`config.mk`:
```
export PLATFORM = ihp-sg13g2
export DESIGN_NAME = ps2_host_tx
export DESIGN_NICKNAME = d
export VERILOG_FILES = /design/src/rtl/ps2_host_tx.sv
export SDC_FILE = /design/constraint.sdc
export NUM_CORES = 1
export LEC_CHECK = 0
export ABC_AREA = 0
export BUFFER_PORTS_ARGS = -buffer_cell sg13g2_buf_4
export CORE_MARGIN = 25
export CORE_UTILIZATION = 30
export DETAILED_ROUTE_END_ITERATION = 6
export SYNTH_ARGS = -nofsm -noshare
export SYNTH_HDL_FRONTEND = slang
export SYNTH_SLANG_ARGS = --single-unit
```
`constraint.sdc`:
```
create_clock -name clk -period 1.8 [get_ports clk]
set_input_delay 0.27 -clock clk [delete_from_list [all_inputs] [get_ports clk]]
set_output_delay 0.27 -clock clk [all_outputs]
set_load 0.02 [all_outputs]
```
`src/rtl/ps2_host_tx.sv`:
```
// ps2_host_tx: PS/2 host-to-device transmitter (request-to-send sequence).
// Sends one command byte to a PS/2 device, driving the open-drain lines via
// output enables (pad tristates live in the top level).
// Ports:
//   clk, resetn          system clock, asynchronous active-low reset
//   tx_valid/tx_data     command byte offer; accepted when tx_valid && tx_ready
//   tx_ready             high only while idle
//   ps2_clk, ps2_data    raw (asynchronous) PS/2 line levels
//   ps2_clk_oe/data_oe   1 = pull the line low, 0 = release
//   busy                 high while the transmitter owns the bus
//   done                 one-cycle pulse at the end of every transfer
//   ack_ok               valid with done: device acknowledged the byte
//   err_timeout          one-cycle pulse with done when the transfer timed out
`timescale 1ns/1ps
module ps2_host_tx #(
  parameter int unsigned INHIBIT_CYCLES = 5000,
  parameter int unsigned TIMEOUT_CYCLES = 1000000
) (
  input  logic       clk,
  input  logic       resetn,
  input  logic       tx_valid,
  input  logic [7:0] tx_data,
  output logic       tx_ready,
  input  logic       ps2_clk,
  input  logic       ps2_data,
  output logic       ps2_clk_oe,
  output logic       ps2_data_oe,
  output logic       busy,
  output logic       done,
  output logic       ack_ok,
  output logic       err_timeout
);

  localparam int unsigned IW = $clog2(INHIBIT_CYCLES + 1);
  localparam int unsigned TW = $clog2(TIMEOUT_CYCLES + 1);
  localparam logic [IW-1:0] INH_LAST = IW'(INHIBIT_CYCLES - 1);
  localparam logic [TW-1:0] TO_LAST  = TW'(TIMEOUT_CYCLES - 1);

  // FINISH holds the registered done pulse so tx_ready rises the cycle after.
  typedef enum logic [2:0] {
    IDLE, INHIBIT, RELEASE, SEND, ACK, WAIT_IDLE, FINISH
  } state_t;

  state_t        state, state_n;
  logic [2:0]    clk_sync, data_sync;
  logic          clk_prev;
  logic          fall;
  logic [IW-1:0] inh_cnt, inh_cnt_n;
  logic [TW-1:0] to_cnt, to_cnt_n;
  logic [3:0]    bit_idx, bit_idx_n;
  logic [7:0]    byte_q, byte_n;
  logic          parity_q, parity_n;
  logic          ack_q, ack_n;
  logic          clk_oe_q, clk_oe_n;
  logic          data_oe_q, data_oe_n;
  logic          done_q, done_n;
  logic          ack_ok_q, ack_ok_n;
  logic          err_q, err_n;

  assign fall        = clk_prev & ~clk_sync[2];
  assign ps2_clk_oe  = clk_oe_q;
  assign ps2_data_oe = data_oe_q;
  assign done        = done_q;
  assign ack_ok      = ack_ok_q;
  assign err_timeout = err_q;
  assign tx_ready    = (state == IDLE);
  assign busy        = (state != IDLE);

  always_ff @(posedge clk or negedge resetn) begin
    if (!resetn) begin
      state     <= IDLE;
      clk_sync  <= '1;
      data_sync <= '1;
      clk_prev  <= 1'b1;
      inh_cnt   <= '0;
      to_cnt    <= '0;
      bit_idx   <= '0;
      byte_q    <= '0;
      parity_q  <= 1'b0;
      ack_q     <= 1'b0;
      clk_oe_q  <= 1'b0;
      data_oe_q <= 1'b0;
      done_q    <= 1'b0;
      ack_ok_q  <= 1'b0;
      err_q     <= 1'b0;
    end else begin
      state     <= state_n;
      clk_sync  <= {clk_sync[1:0], ps2_clk};
      data_sync <= {data_sync[1:0], ps2_data};
      clk_prev  <= clk_sync[2];
      inh_cnt   <= inh_cnt_n;
      to_cnt    <= to_cnt_n;
      bit_idx   <= bit_idx_n;
      byte_q    <= byte_n;
      parity_q  <= parity_n;
      ack_q     <= ack_n;
      clk_oe_q  <= clk_oe_n;
      data_oe_q <= data_oe_n;
      done_q    <= done_n;
      ack_ok_q  <= ack_ok_n;
      err_q     <= err_n;
    end
  end

  always_comb begin
    state_n   = state;
    inh_cnt_n = inh_cnt;
    to_cnt_n  = to_cnt;
    bit_idx_n = bit_idx;
    byte_n    = byte_q;
    parity_n  = parity_q;
    ack_n     = ack_q;
    clk_oe_n  = clk_oe_q;
    data_oe_n = data_oe_q;
    done_n    = 1'b0;
    ack_ok_n  = 1'b0;
    err_n     = 1'b0;

    unique case (state)
      IDLE: begin
        clk_oe_n  = 1'b0;
        data_oe_n = 1'b0;
        if (tx_valid) begin
          byte_n    = tx_data;
          parity_n  = ~^tx_data;
          inh_cnt_n = '0;
          clk_oe_n  = 1'b1;
          state_n   = INHIBIT;
        end
      end
      INHIBIT: begin
        if (inh_cnt == INH_LAST) begin
          data_oe_n = 1'b1;               // start bit
          state_n   = RELEASE;
        end else begin
          inh_cnt_n = inh_cnt + IW'(1);
        end
      end
      RELEASE: begin
        clk_oe_n  = 1'b0;
        bit_idx_n = '0;
        to_cnt_n  = '0;
        state_n   = SEND;
      end
      SEND, ACK, WAIT_IDLE: begin
        to_cnt_n = fall ? '0 : to_cnt + TW'(1);
        if (!fall && to_cnt == TO_LAST) begin
          clk_oe_n  = 1'b0;
          data_oe_n = 1'b0;
          done_n    = 1'b1;
          err_n     = 1'b1;
          state_n   = FINISH;
        end else if (state == SEND) begin
          if (fall) begin
            if (bit_idx < 4'd8) begin
              data_oe_n = ~byte_q[bit_idx[2:0]];
            end else if (bit_idx == 4'd8) begin
              data_oe_n = ~parity_q;
            end else begin
              data_oe_n = 1'b0;           // stop bit: line released
              state_n   = ACK;
            end
            bit_idx_n = bit_idx + 4'd1;
          end
        end else if (state == ACK) begin
          if (fall) begin
            ack_n   = ~data_sync[2];
            state_n = WAIT_IDLE;
          end
        end else begin
          if (clk_sync[2] && data_sync[2]) begin
            done_n   = 1'b1;
            ack_ok_n = ack_q;
            state_n  = FINISH;
          end
        end
      end
      FINISH: begin
        state_n = IDLE;
      end
      default: begin
        state_n = IDLE;
      end
    endcase
  end

endmodule

```
==> results of run 1 <==
==> path summary, 6_finish.rpt <==
check / from / end / cells past startpoint
min in group asynchronous: resetn / data_sync[2] / 1
worst min register to register: data_sync[0] / data_sync[1] / 0
max in group asynchronous: resetn / to_cnt[16] / 3
worst max register to register: clk_sync[2] / state[2] / 7
worst max-delay path: clk_sync[2] / state[2] / 7
worst min-delay path: ps2_data / data_sync[0] / 2
==> worst max-delay path, delay by kind of cell (launching register included) <==
| family | cells | cell delay (ns) |
|---|---|---|
| AND/OR/NAND/NOR | 4 | 0.80 |
| AO/OA/AOI/OAI | 2 | 0.23 |
| buffers and inverters | 1 | 0.22 |
| flip-flops | 1 | 0.21 |
==> power by group through the flow <==
stage	Sequential [W]	Combinational, W	Clock [W]
global route	0.00241	0.00102	0.00114
floorplan	0.00234	0.000694	0
detailed placement	0.00240	0.000924	0
global placement	0.00239	0.000907	0
CTS	0.00238	0.000927	0.00108
finish	0.00238	0.000921	0.00105
==> cells by family (layout without fill, tap and decap cells) <==
family	Yosys count	in the layout	synth area share
and+or+nand+nor	131	131	0.207
xor gates and xnor gates	33	33	0.0847
buffers and inverters	27	78	0.0337
muxes	14	14	0.0520
DFF	62	62	0.537
AOI/OAI and AO/OA	48	48	0.0859
==> per-layer routing <==
metal / track usage / vias up / wire, µm
Metal1: - / 1243 / -
Metal2: 0.0940 / 1036 / 4930
Metal3: 0.0572 / 42 / 3810
Metal4: 0 / 0 / 200
Metal5: 0 / - / 0
==> stage by stage <==
step	instances	utilization	hold slack, ns
floorplan	315	-	0.184
global placement	347	0.332	0.185
detailed placement	347	0.332	0.185
CTS	366	0.354	0.0483
global route	366	0.354	0.0314
finish	366	0.354	0.0612
==> layout make-up <==
class | count | share of cell area
clock buffers | 17 | 0.0612
clock inverters | 2 | 0.00170
repair buffers | 43 | 0.0705
inverters | 16 | 0.0136
flip-flops and latches | 62 | 0.474
multi-input cells | 226 | 0.379
==> flip-flops by register name, indices dropped and copies added, names as in the netlist <==
signal / flops
ack_ok: 1
err_timeout: 1
inh_cnt: 13
state: 3
clk_sync: 3
done: 1
ack_q: 1
to_cnt: 20
clk_prev: 1
ps2_clk_oe: 1
bit_idx: 4
data_sync: 3
byte_q: 8
parity_q: 1
ps2_data_oe: 1
==> placed cells by master, fill, tap and decap left out, types with 3 or more instances in the layout <==
cell type / netlist / routed
xor2_1: 10 / 10
buf_1: 9 / 23
and2_1: 4 / 4
a21o_1: 9 / 9
inv_1: 16 / 18
nor2b_1: 7 / 7
nor3_1: 18 / 18
nand2_1: 27 / 27
and4_1: 3 / 3
a22oi_1: 4 / 4
nor2_1: 34 / 34
buf_8: 1 / 16
dfrbpq_1: 62 / 62
nand4_1: 13 / 13
xnor2_1: 23 / 23
buf_4: 1 / 20
o21ai_1: 22 / 22
mux2_1: 12 / 12
a21oi_1: 11 / 11
nor4_1: 5 / 5
and3_1: 4 / 4
nand2b_1: 3 / 3
nand3_1: 6 / 6
==> key figures, run 1 <==
Synth
  – Dominant synthesized flop cell: dfrbpq_1
  – Netlist Area Pre-Place: 5660 µm²
  – Post-synthesis sequential area ratio: 0.537
  – Synth area leaders: dfrbpq_1 54%, xnor2_1 5.9%, nor2_1 4.4%
  – Net count after synthesis: 328
  – Synth top area share: 0.537
  – Leading area contributor after synthesis: dfrbpq_1
  – Mapped Avg Cell Area: 18.0 µm²
  – Cell count after synthesis: 315
  – Count leader, synth: dfrbpq_1
  – Synth warn: 1
  – Synthesis-stage register bit count: 62
  – Synth unique cells: 31
  – Most frequent cells after synthesis: 62 x dfrbpq_1, 34 x nor2_1, 27 x nand2_1

Power and ir drop
  – Pwr/cell area: 679 nW/µm²
  – Combinational power share: 0.212
  – Sequential share of power: 0.547
  – Switching part of the total: 0.236
  – Total power: 0.00435 W
  – Maximum vdd drop: 20600 µV
  – Clock power share: 0.241
  – Lkg Pwr: 762 nW
  – Internal power: 0.00333 W
  – Net Sw Power: 0.00103 W

Worst setup path
  – CP Max Fanout: 8
  – Worst EP required: 1.98 ns
  – CP Class: flop to flop
  – Worst stage delay on the critical path: 0.35 ns
  – CP most frequent cell: o21ai_1
  – Worst EP arrival: 1.79 ns
  – Critical-path top delay cell: nand4_1
  – Reg2Reg Setup Slack: 0.20 ns
  – Crit-path cells: nor2b_1, nor4_1, nand4_1, buf_1, o21ai_1, nand2_1, o21ai_1
  – Critical path capture point type: flop
  – CP startpoint kind: flop

Finish
  – Design Area, Final: 6410 µm²
  – Layout fillers: 1151
  – Layout cell share with drive strength beyond 1: 0.112
  – Area of the multi-input gates: 2430 µm²
  – Ant. Diodes: 0
  – Area delta synth->final: 13.3%
  – Sequential cell area: 3040 µm²
  – Nets: 379

Route
  – DR iter-0 viols: 99
  – Final wirelength: 8.94 mm
  – First drt pass iteration count: 4
  – Post-route antenna net violation count: 0
  – Drt drc: 0
  – Drt wl/cell: 24.4 µm
  – Vias per cell: 6.34
  – Vias post-DR: 2321

Run
  – Max Cap Viol: 0

Outcome
  – Failing checks: max-fanout violations
  – Outcome: finished, violations left

Worst hold path
  – Worst hold-check path type: primary input to flop

Timing
  – RSZ-0062 raised after global routing: false
  – Final hold violations: 0
  – Pins over their fanout limit: 1
  – Final worst-path setup slack: 0.196 ns
  – Least-Margin Pin Slew: 0.361 ns
  – Post-route clock period utilization: 0.891
  – F_max: 0.624 GHz
  – Max Clock Skew: 0.00424 ns
  – Post-layout min period: 1.60 ns
  – Endpoints failing setup: 0
  – Max_slew headroom: 0.856
  – Fin Setup TNS: 0 ns
  – Pins Over Slew Limit: 0

Clock network
  – TritonCTS clock tree: built
  – H-tree depth: 4
  – Post_cts resized: 0
  – CTS buffer count: 17
  – CTS root buf: buf_4
  – Clock sinks: 62
  – # Post-CTS Setup Buffers: 0
  – Hold buffer count at CTS: 0
  – Skew-Pair Late Insertion Delay: 0.33 ns
  – Clk slew on worst S/H paths: 0.03 ns
  – Clk buf depth: 2

Die
  – Core box area: 18100 µm²
  – # rows: 35
  – Overall die height: 187 µm
  – Tap Count: 0
  – I/O pin total: 20
  – Die area: 35100 µm²
  – DIE WIDTH: 187 µm
  – Effective utilization at floorplan: 0.313

Global route
  – Initial antenna violation count: 0
  – Tot GR Track Use: 0.0368
  – First-pass GRT wire length: 15.0 mm
  – Overflow after GRT: 0
  – Largest net degree at the start of global routing: 17
  – Vias in the first global route: 2440

Placement
  – DP Area: 6010 µm²
  – Detail Placement HPWL: 6.78 mm
  – Routability cong.: 0.453
  – Port-buffer cells: 19
  – Post-place setup slack: 0.231 ns
Power figures use the tool's default switching activity.
==> inputs of run 2 (changes only) <==
CORE_ASPECT_RATIO = 1.25   (was unset)
==> run 2 against run 1 <==
Register-to-register slack improved by 0.02 ns. First-iteration DRC count rose by 57%. Fmax rose by 1.1%. Highest routed layer unchanged. Core utilization rose by 1.2 points. Combinational power rose by 2%. The run still ends with max-fanout violations unresolved. Final area rose by 5.3%. Critical path depth did not move.
==> key figures, run 2 (synthesized netlist as in run 1, its figures left out) <==
Die
  – Overall die height: 204 µm (was 187 µm)
  – DIE WIDTH: 173 µm (was 187 µm)
  – Die area: 35200 µm² (was 35100 µm²)
  – Core box area: 18400 µm² (was 18100 µm²)
  – # rows: 40 (was 35)
  – I/O pin total: 20 (unchanged)
  – Tap Count: 0 (unchanged)
  – Effective utilization at floorplan: 0.307 (was 0.313)

Finish
  – Max reg flops: 20 (unchanged)
  – Most common cell after layout, fill and taps aside: dfrbpq_1 (unchanged)
  – Area delta synth->final: 19.3% (was 13.3%)
  – Reg with most FFs: to_cnt (unchanged)
  – Top Registers: to_cnt x20, inh_cnt x13, byte_q x8 (unchanged)
  – Final std cells w/o fill: 364 (was 366)
  – Ant. Diodes: 0 (unchanged)
  – Nets: 377 (was 379)
  – Layout cell share with drive strength beyond 1: 0.110 (was 0.112)
  – Most frequent cells in the layout: 62 x dfrbpq_1, 34 x nor2_1, 27 x nand2_1, 23 x xnor2_1 (was 62 x dfrbpq_1, 34 x nor2_1, 27 x nand2_1, 23 x xnor2_1, 23 x buf_1)

Timing
  – F_max: 0.630 GHz (was 0.624 GHz)
  – Fin Setup TNS: 0 ns (unchanged)
  – Endpoints failing setup: 0 (unchanged)
  – Hold Slack: 0.102 ns (was 0.0612 ns)
  – Pins Over Slew Limit: 0 (unchanged)
  – Least-Margin Pin Slew: 0.383 ns (was 0.361 ns)
  – Post-route clock period utilization: 0.882 (was 0.891)
  – Final hold violations: 0 (unchanged)
  – Max_slew headroom: 0.847 (was 0.856)
  – Final worst-path setup slack: 0.213 ns (was 0.196 ns)
  – RSZ-0062 raised after global routing: false (unchanged)
  – Pins over their fanout limit: 1 (unchanged)
  – Post-layout min period: 1.59 ns (was 1.60 ns)
  – Max Clock Skew: 0.00649 ns (was 0.00424 ns)

Clock network
  – Clk buf depth: 2 (unchanged)
  – Hold buffer count at CTS: 0 (unchanged)
  – TritonCTS clock tree: built (unchanged)
  – H-tree depth: 4 (unchanged)
  – # Post-CTS Setup Buffers: 0 (unchanged)
  – CTS root buf: buf_8 (was buf_4)
  – Clk slew on worst S/H paths: 0.03 ns (about the same)
  – CTS buffer count: 17 (unchanged)
  – Skew-Pair Late Insertion Delay: 0.29 ns (was 0.33 ns)
  – Post_cts resized: 0 (unchanged)
  – Clock sinks: 62 (unchanged)

Power and ir drop
  – Pwr/cell area: 760 nW/µm² (was 679 nW/µm²)
  – Maximum vdd drop: 10200 µV (was 20600 µV)
  – Lkg Pwr: 773 nW (was 762 nW)

Outcome
  – Failing checks: max-fanout violations (unchanged)
  – Outcome: finished, violations left (unchanged)

Route
  – Vias post-DR: 2371 (was 2321)
  – Drt drc: 0 (unchanged)
  – Final wirelength: 9.20 mm (was 8.94 mm)
  – First drt pass iteration count: 4 (unchanged)
  – DR iter-0 viols: 155 (was 99)
  – Post-route antenna net violation count: 0 (unchanged)
  – Vias per cell: 6.51 (was 6.34)
  – Drt wl/cell: 25.3 µm (was 24.4 µm)

Global route
  – Largest net degree at the start of global routing: 17 (unchanged)
  – First-pass GRT wire length: 15.0 mm (about the same)
  – Overflow after GRT: 0 (unchanged)
  – Vias in the first global route: 2413 (was 2440)
  – Tot GR Track Use: 0.0368 (about the same)
  – Initial antenna violation count: 0 (unchanged)

Placement
  – Post-place setup slack: 0.247 ns (was 0.231 ns)
  – Detail Placement HPWL: 6.93 mm (was 6.78 mm)
  – Port-buffer cells: 19 (unchanged)
  – Routability cong.: 0.457 (was 0.453)
  – Placed cells: 345 (was 347)

Worst hold path
  – Worst hold-check path type: primary input to flop (unchanged)
  – Hold_sp: ps2_clk (was ps2_data)

Worst setup path
  – CP startpoint kind: flop (unchanged)
  – Worst EP arrival: 1.76 ns (was 1.79 ns)
  – Crit path from: clk_sync[2] (unchanged)
  – Crit-path cells: nor2b_1, nor4_1, nand4_1, buf_1, o21ai_1, nand2_1, mux2_1 (was nor2b_1, nor4_1, nand4_1, buf_1, o21ai_1, nand2_1, o21ai_1)
  – Critical-path top delay cell: nand4_1 (unchanged)
  – Worst r2r src: clk_sync[2] (unchanged)
  – Worst EP required: 1.98 ns (about the same)
  – Critical path capture point type: flop (unchanged)
  – CP Max Fanout: 8 (unchanged)
  – Worst stage delay on the critical path: 0.38 ns (was 0.35 ns)
  – CP Class: flop to flop (unchanged)

Run
  – Max Cap Viol: 0 (unchanged)
## run 2: changes by cell type in the layout (fill, tap and decap cells not counted), sizes merged
cell / delta
buf: -2
## run 2: final cells by class
type                       instances  area (µm²)
fill                            1148       11700
sequential                        62        3040
multi-input combinational        226        2430
clock buffer                      17         749
timing repair buffer              41         435
inverter                          16        87.1
clock inverter                     2        10.9
## run 2: worst max-delay path, delay by kind of cell (launching register included)
kind	cells	cell delay [ns]
buffers and inverters	1	0.23
flip-flops	1	0.21
AO/OA/AOI/OAI	1	0.08
multiplexers	1	0.15
AND/OR/NAND/NOR	4	0.81
## run 2: layer usage
metal | share of wire | wire [µm] | up-vias | track usage
Metal1 | - | - | 1238 | -
Metal2 | 0.58 | 5350 | 1080 | 0.0992
Metal4 | 0.028 | 255 | 0 | 0
Metal5 | 0 | 0 | - | 0
Metal3 | 0.39 | 3590 | 53 | 0.0532
## run 2: final timing paths
check | to | slack [ns] | cells past startpoint
worst max-delay path | state[0] | 0.21 | 7
worst min-delay path | clk_sync[0] | 0.10 | 2
worst max register to register | state[0] | 0.21 | 7
worst min register to register | data_sync[1] | 0.19 | 0
max in group asynchronous | to_cnt[0] | 1.08 | 3
min in group asynchronous | byte_q[2] | 0.17 | 1
## run 2: where the power goes
| part | switching [W] | total (W) | internal (W) |
|---|---|---|---|
| combinational | 0.000499 | 0.000938 | 0.000439 |
| sequential | 0.000155 | 0.00238 | 0.00222 |
| clock | 0.000488 | 0.00182 | 0.00133 |
## run 2: metrics by stage
step	cell area [µm²]	power, W	util
after detailed placement	5990	0.00334	0.325
final	6750	0.00513	0.366
after global routing	6750	0.00535	0.366
after CTS	6750	0.00517	0.366
after global placement	5990	0.00331	0.325
after floorplan	5660	0.00303	-
==> inputs of run 3 (changes only) <==
GPL_TIMING_DRIVEN = 0   (was unset)
REMOVE_ABC_BUFFERS = 1   (was unset)
==> run 3 against run 2 <==
The flow still finishes with violations (max-fanout violations). Sequential power about the same. First-iteration DRC count down 50%. Die area stayed put. Via count is 0.42% lower. Setup slack lost 0.073 ns. Count of clock-buffer cells in the layout unchanged. Largest cell class unchanged. Largest power group unchanged.
==> key figures, run 3 (synthesized netlist as in run 1, its figures left out) <==
Outcome
  – Outcome: finished, violations left (unchanged)
  – Failing checks: max-fanout violations (unchanged)

Die
  – Overall die height: 204 µm (unchanged)
  – # rows: 40 (unchanged)
  – DIE WIDTH: 173 µm (unchanged)
  – Tap Count: 0 (unchanged)
  – Effective utilization at floorplan: 0.307 (unchanged)
  – Die area: 35200 µm² (unchanged)
  – Core box area: 18400 µm² (unchanged)
  – I/O pin total: 20 (unchanged)

Route
  – DR iter-0 viols: 77 (was 155)
  – Drt wl/cell: 24.9 µm (was 25.3 µm)
  – Vias post-DR: 2361 (was 2371)
  – Post-route antenna net violation count: 0 (unchanged)
  – Drt drc: 0 (unchanged)
  – First drt pass iteration count: 4 (unchanged)
  – Final wirelength: 9.17 mm (was 9.20 mm)
  – Vias per cell: 6.42 (was 6.51)

Worst hold path
  – Hold endpoint: data_sync[0] (was clk_sync[0])
  – Hold_sp: ps2_data (was ps2_clk)
  – Worst hold-check path type: primary input to flop (unchanged)
  – Hold path cells: 2 (unchanged)

Clock network
  – Hold buffer count at CTS: 0 (unchanged)
  – CTS root buf: buf_8 (unchanged)
  – CTS buffer count: 17 (unchanged)
  – Clk slew on worst S/H paths: 0.03 ns (about the same)
  – H-tree depth: 4 (unchanged)
  – Clock sinks: 62 (unchanged)
  – Clk buf depth: 2 (unchanged)
  – TritonCTS clock tree: built (unchanged)
  – Skew-Pair Late Insertion Delay: 0.30 ns (was 0.29 ns)

Global route
  – GR peak layer: Metal2 (unchanged)
  – Largest net degree at the start of global routing: 17 (unchanged)
  – Metal3 Use GR: 0.0572 (was 0.0532)
  – First-pass GRT wire length: 14.8 mm (was 15.0 mm)
  – Metal4 Usage GRT: 0 (unchanged)
  – Initial antenna violation count: 0 (unchanged)
  – Vias in the first global route: 2424 (was 2413)
  – Metal2 usage: 0.0953 (was 0.0992)
  – Tot GR Track Use: 0.0370 (was 0.0368)
  – Overflow after GRT: 0 (unchanged)

Timing
  – Hold Slack: 0.0920 ns (was 0.102 ns)
  – Pins Over Slew Limit: 0 (unchanged)
  – Final hold violations: 0 (unchanged)
  – F_max: 0.602 GHz (was 0.630 GHz)
  – Post-layout min period: 1.66 ns (was 1.59 ns)
  – Max_slew headroom: 0.863 (was 0.847)
  – RSZ-0062 raised after global routing: false (unchanged)
  – Pins over their fanout limit: 1 (unchanged)
  – Least-Margin Pin Slew: 0.343 ns (was 0.383 ns)
  – Endpoints failing setup: 0 (unchanged)
  – Max Clock Skew: 0.0170 ns (was 0.00649 ns)
  – Final worst-path setup slack: 0.140 ns (was 0.213 ns)
  – Post-route clock period utilization: 0.922 (was 0.882)

Finish
  – Layout cell share with drive strength beyond 1: 0.133 (was 0.110)
  – Most common cell after layout, fill and taps aside: dfrbpq_1 (unchanged)
  – Final std cells w/o fill: 368 (was 364)
  – Top Registers: to_cnt x20, inh_cnt x13, byte_q x8 (unchanged)
  – Reg with most FFs: to_cnt (unchanged)
  – Area delta synth->final: 20.4% (was 19.3%)
  – Most frequent cells in the layout: 62 x dfrbpq_1, 34 x nor2_1, 27 x nand2_1, 23 x xnor2_1 (unchanged)
  – Max reg flops: 20 (unchanged)
  – Ant. Diodes: 0 (unchanged)
  – Nets: 381 (was 377)

Worst setup path
  – Reg2Reg Setup Slack: 0.14 ns (was 0.21 ns)
  – Worst r2r src: state[1] (was clk_sync[2])
  – Worst EP required: 1.97 ns (was 1.98 ns)
  – CP Max Fanout: 8 (unchanged)
  – Worst R2R End: inh_cnt[11] (was state[0])
  – Worst reg2reg path depth: 9 (was 7)
  – Critical path capture point type: flop (unchanged)
  – Worst EP arrival: 1.83 ns (was 1.76 ns)
  – CP Class: flop to flop (unchanged)
  – CP startpoint kind: flop (unchanged)

Placement
  – Routability cong.: 0.507 (was 0.457)
  – Placed cells: 346 (was 345)
  – Port-buffer cells: 19 (unchanged)
  – Post-place setup slack: -0.309 ns (was 0.247 ns)
  – Detail Placement HPWL: 6.73 mm (was 6.93 mm)

Power and ir drop
  – Maximum vdd drop: 14800 µV (was 10200 µV)
  – Lkg Pwr: 769 nW (was 773 nW)
  – Pwr/cell area: 754 nW/µm² (was 760 nW/µm²)

Run
  – Max Cap Viol: 0 (unchanged)
==> run 3: timing repair <==
action,4_1_cts,5_1_grt
pin swaps,1,2
hold endpoints to repair,0,0
setup endpoints to repair,9,16
cloned,0,0
setup buffers,2,2
resized for setup,4,4
==> run 3: layout make-up <==
class	count	area (µm²)
Clock buffer	17	749
Fill cell	1153	11600
Inverter	16	88.9
Clock inverter	2	10.9
Multi-Input combinational cell	226	2450
Timing Repair Buffer	45	477
Sequential cell	62	3040
==> run 3: metal layers <==
layer   share of wire  wire length (µm)
Metal5              0                 0
Metal2           0.54              4980
Metal3           0.43              3960
Metal4          0.026               234
==> run 3: power breakdown <==
group	total [W]	internal (W)	switching, W
registers	0.00237	0.00222	0.000146
logic	0.000956	0.000447	0.000509
clock network	0.00181	0.00133	0.000485
total	0.00514	0.00400	0.00114
==> run 3: critical path: stages, from the launching register on <==
cell and delay (ns):
dfrbpq_1 0.19, buf_1 0.17, nor3_2 0.20, and2_2 0.16, buf_2 0.13, buf_2 0.16
a21oi_2 0.09, nor4_1 0.24, xnor2_1 0.15, nor2_1 0.05
==> run 3: worst max-delay path by stage <==
stage	startpoint	to	cells past startpoint
2_1_floorplan	state[0]	inh_cnt[11]	6
6_report	state[1]	inh_cnt[11]	9
3_3_place_gp	clk_sync[2]	ps2_data_oe	6
4_1_cts	state[1]	inh_cnt[11]	9
3_5_place_dp	state[1]	inh_cnt[11]	10
5_1_grt	state[1]	inh_cnt[11]	9
==> run 3: per-stage QoR <==
step	TNS (ns)	utilization	instance area, µm²	total power (W)
final	0	0.369	6810	0.00514
after global placement	-0.119	0.316	5830	0.00324
after global routing	0	0.369	6810	0.00535
after floorplan	0	-	5550	0.00299
after detailed placement	-1.68	0.325	6000	0.00332
after CTS	0	0.368	6780	0.00516
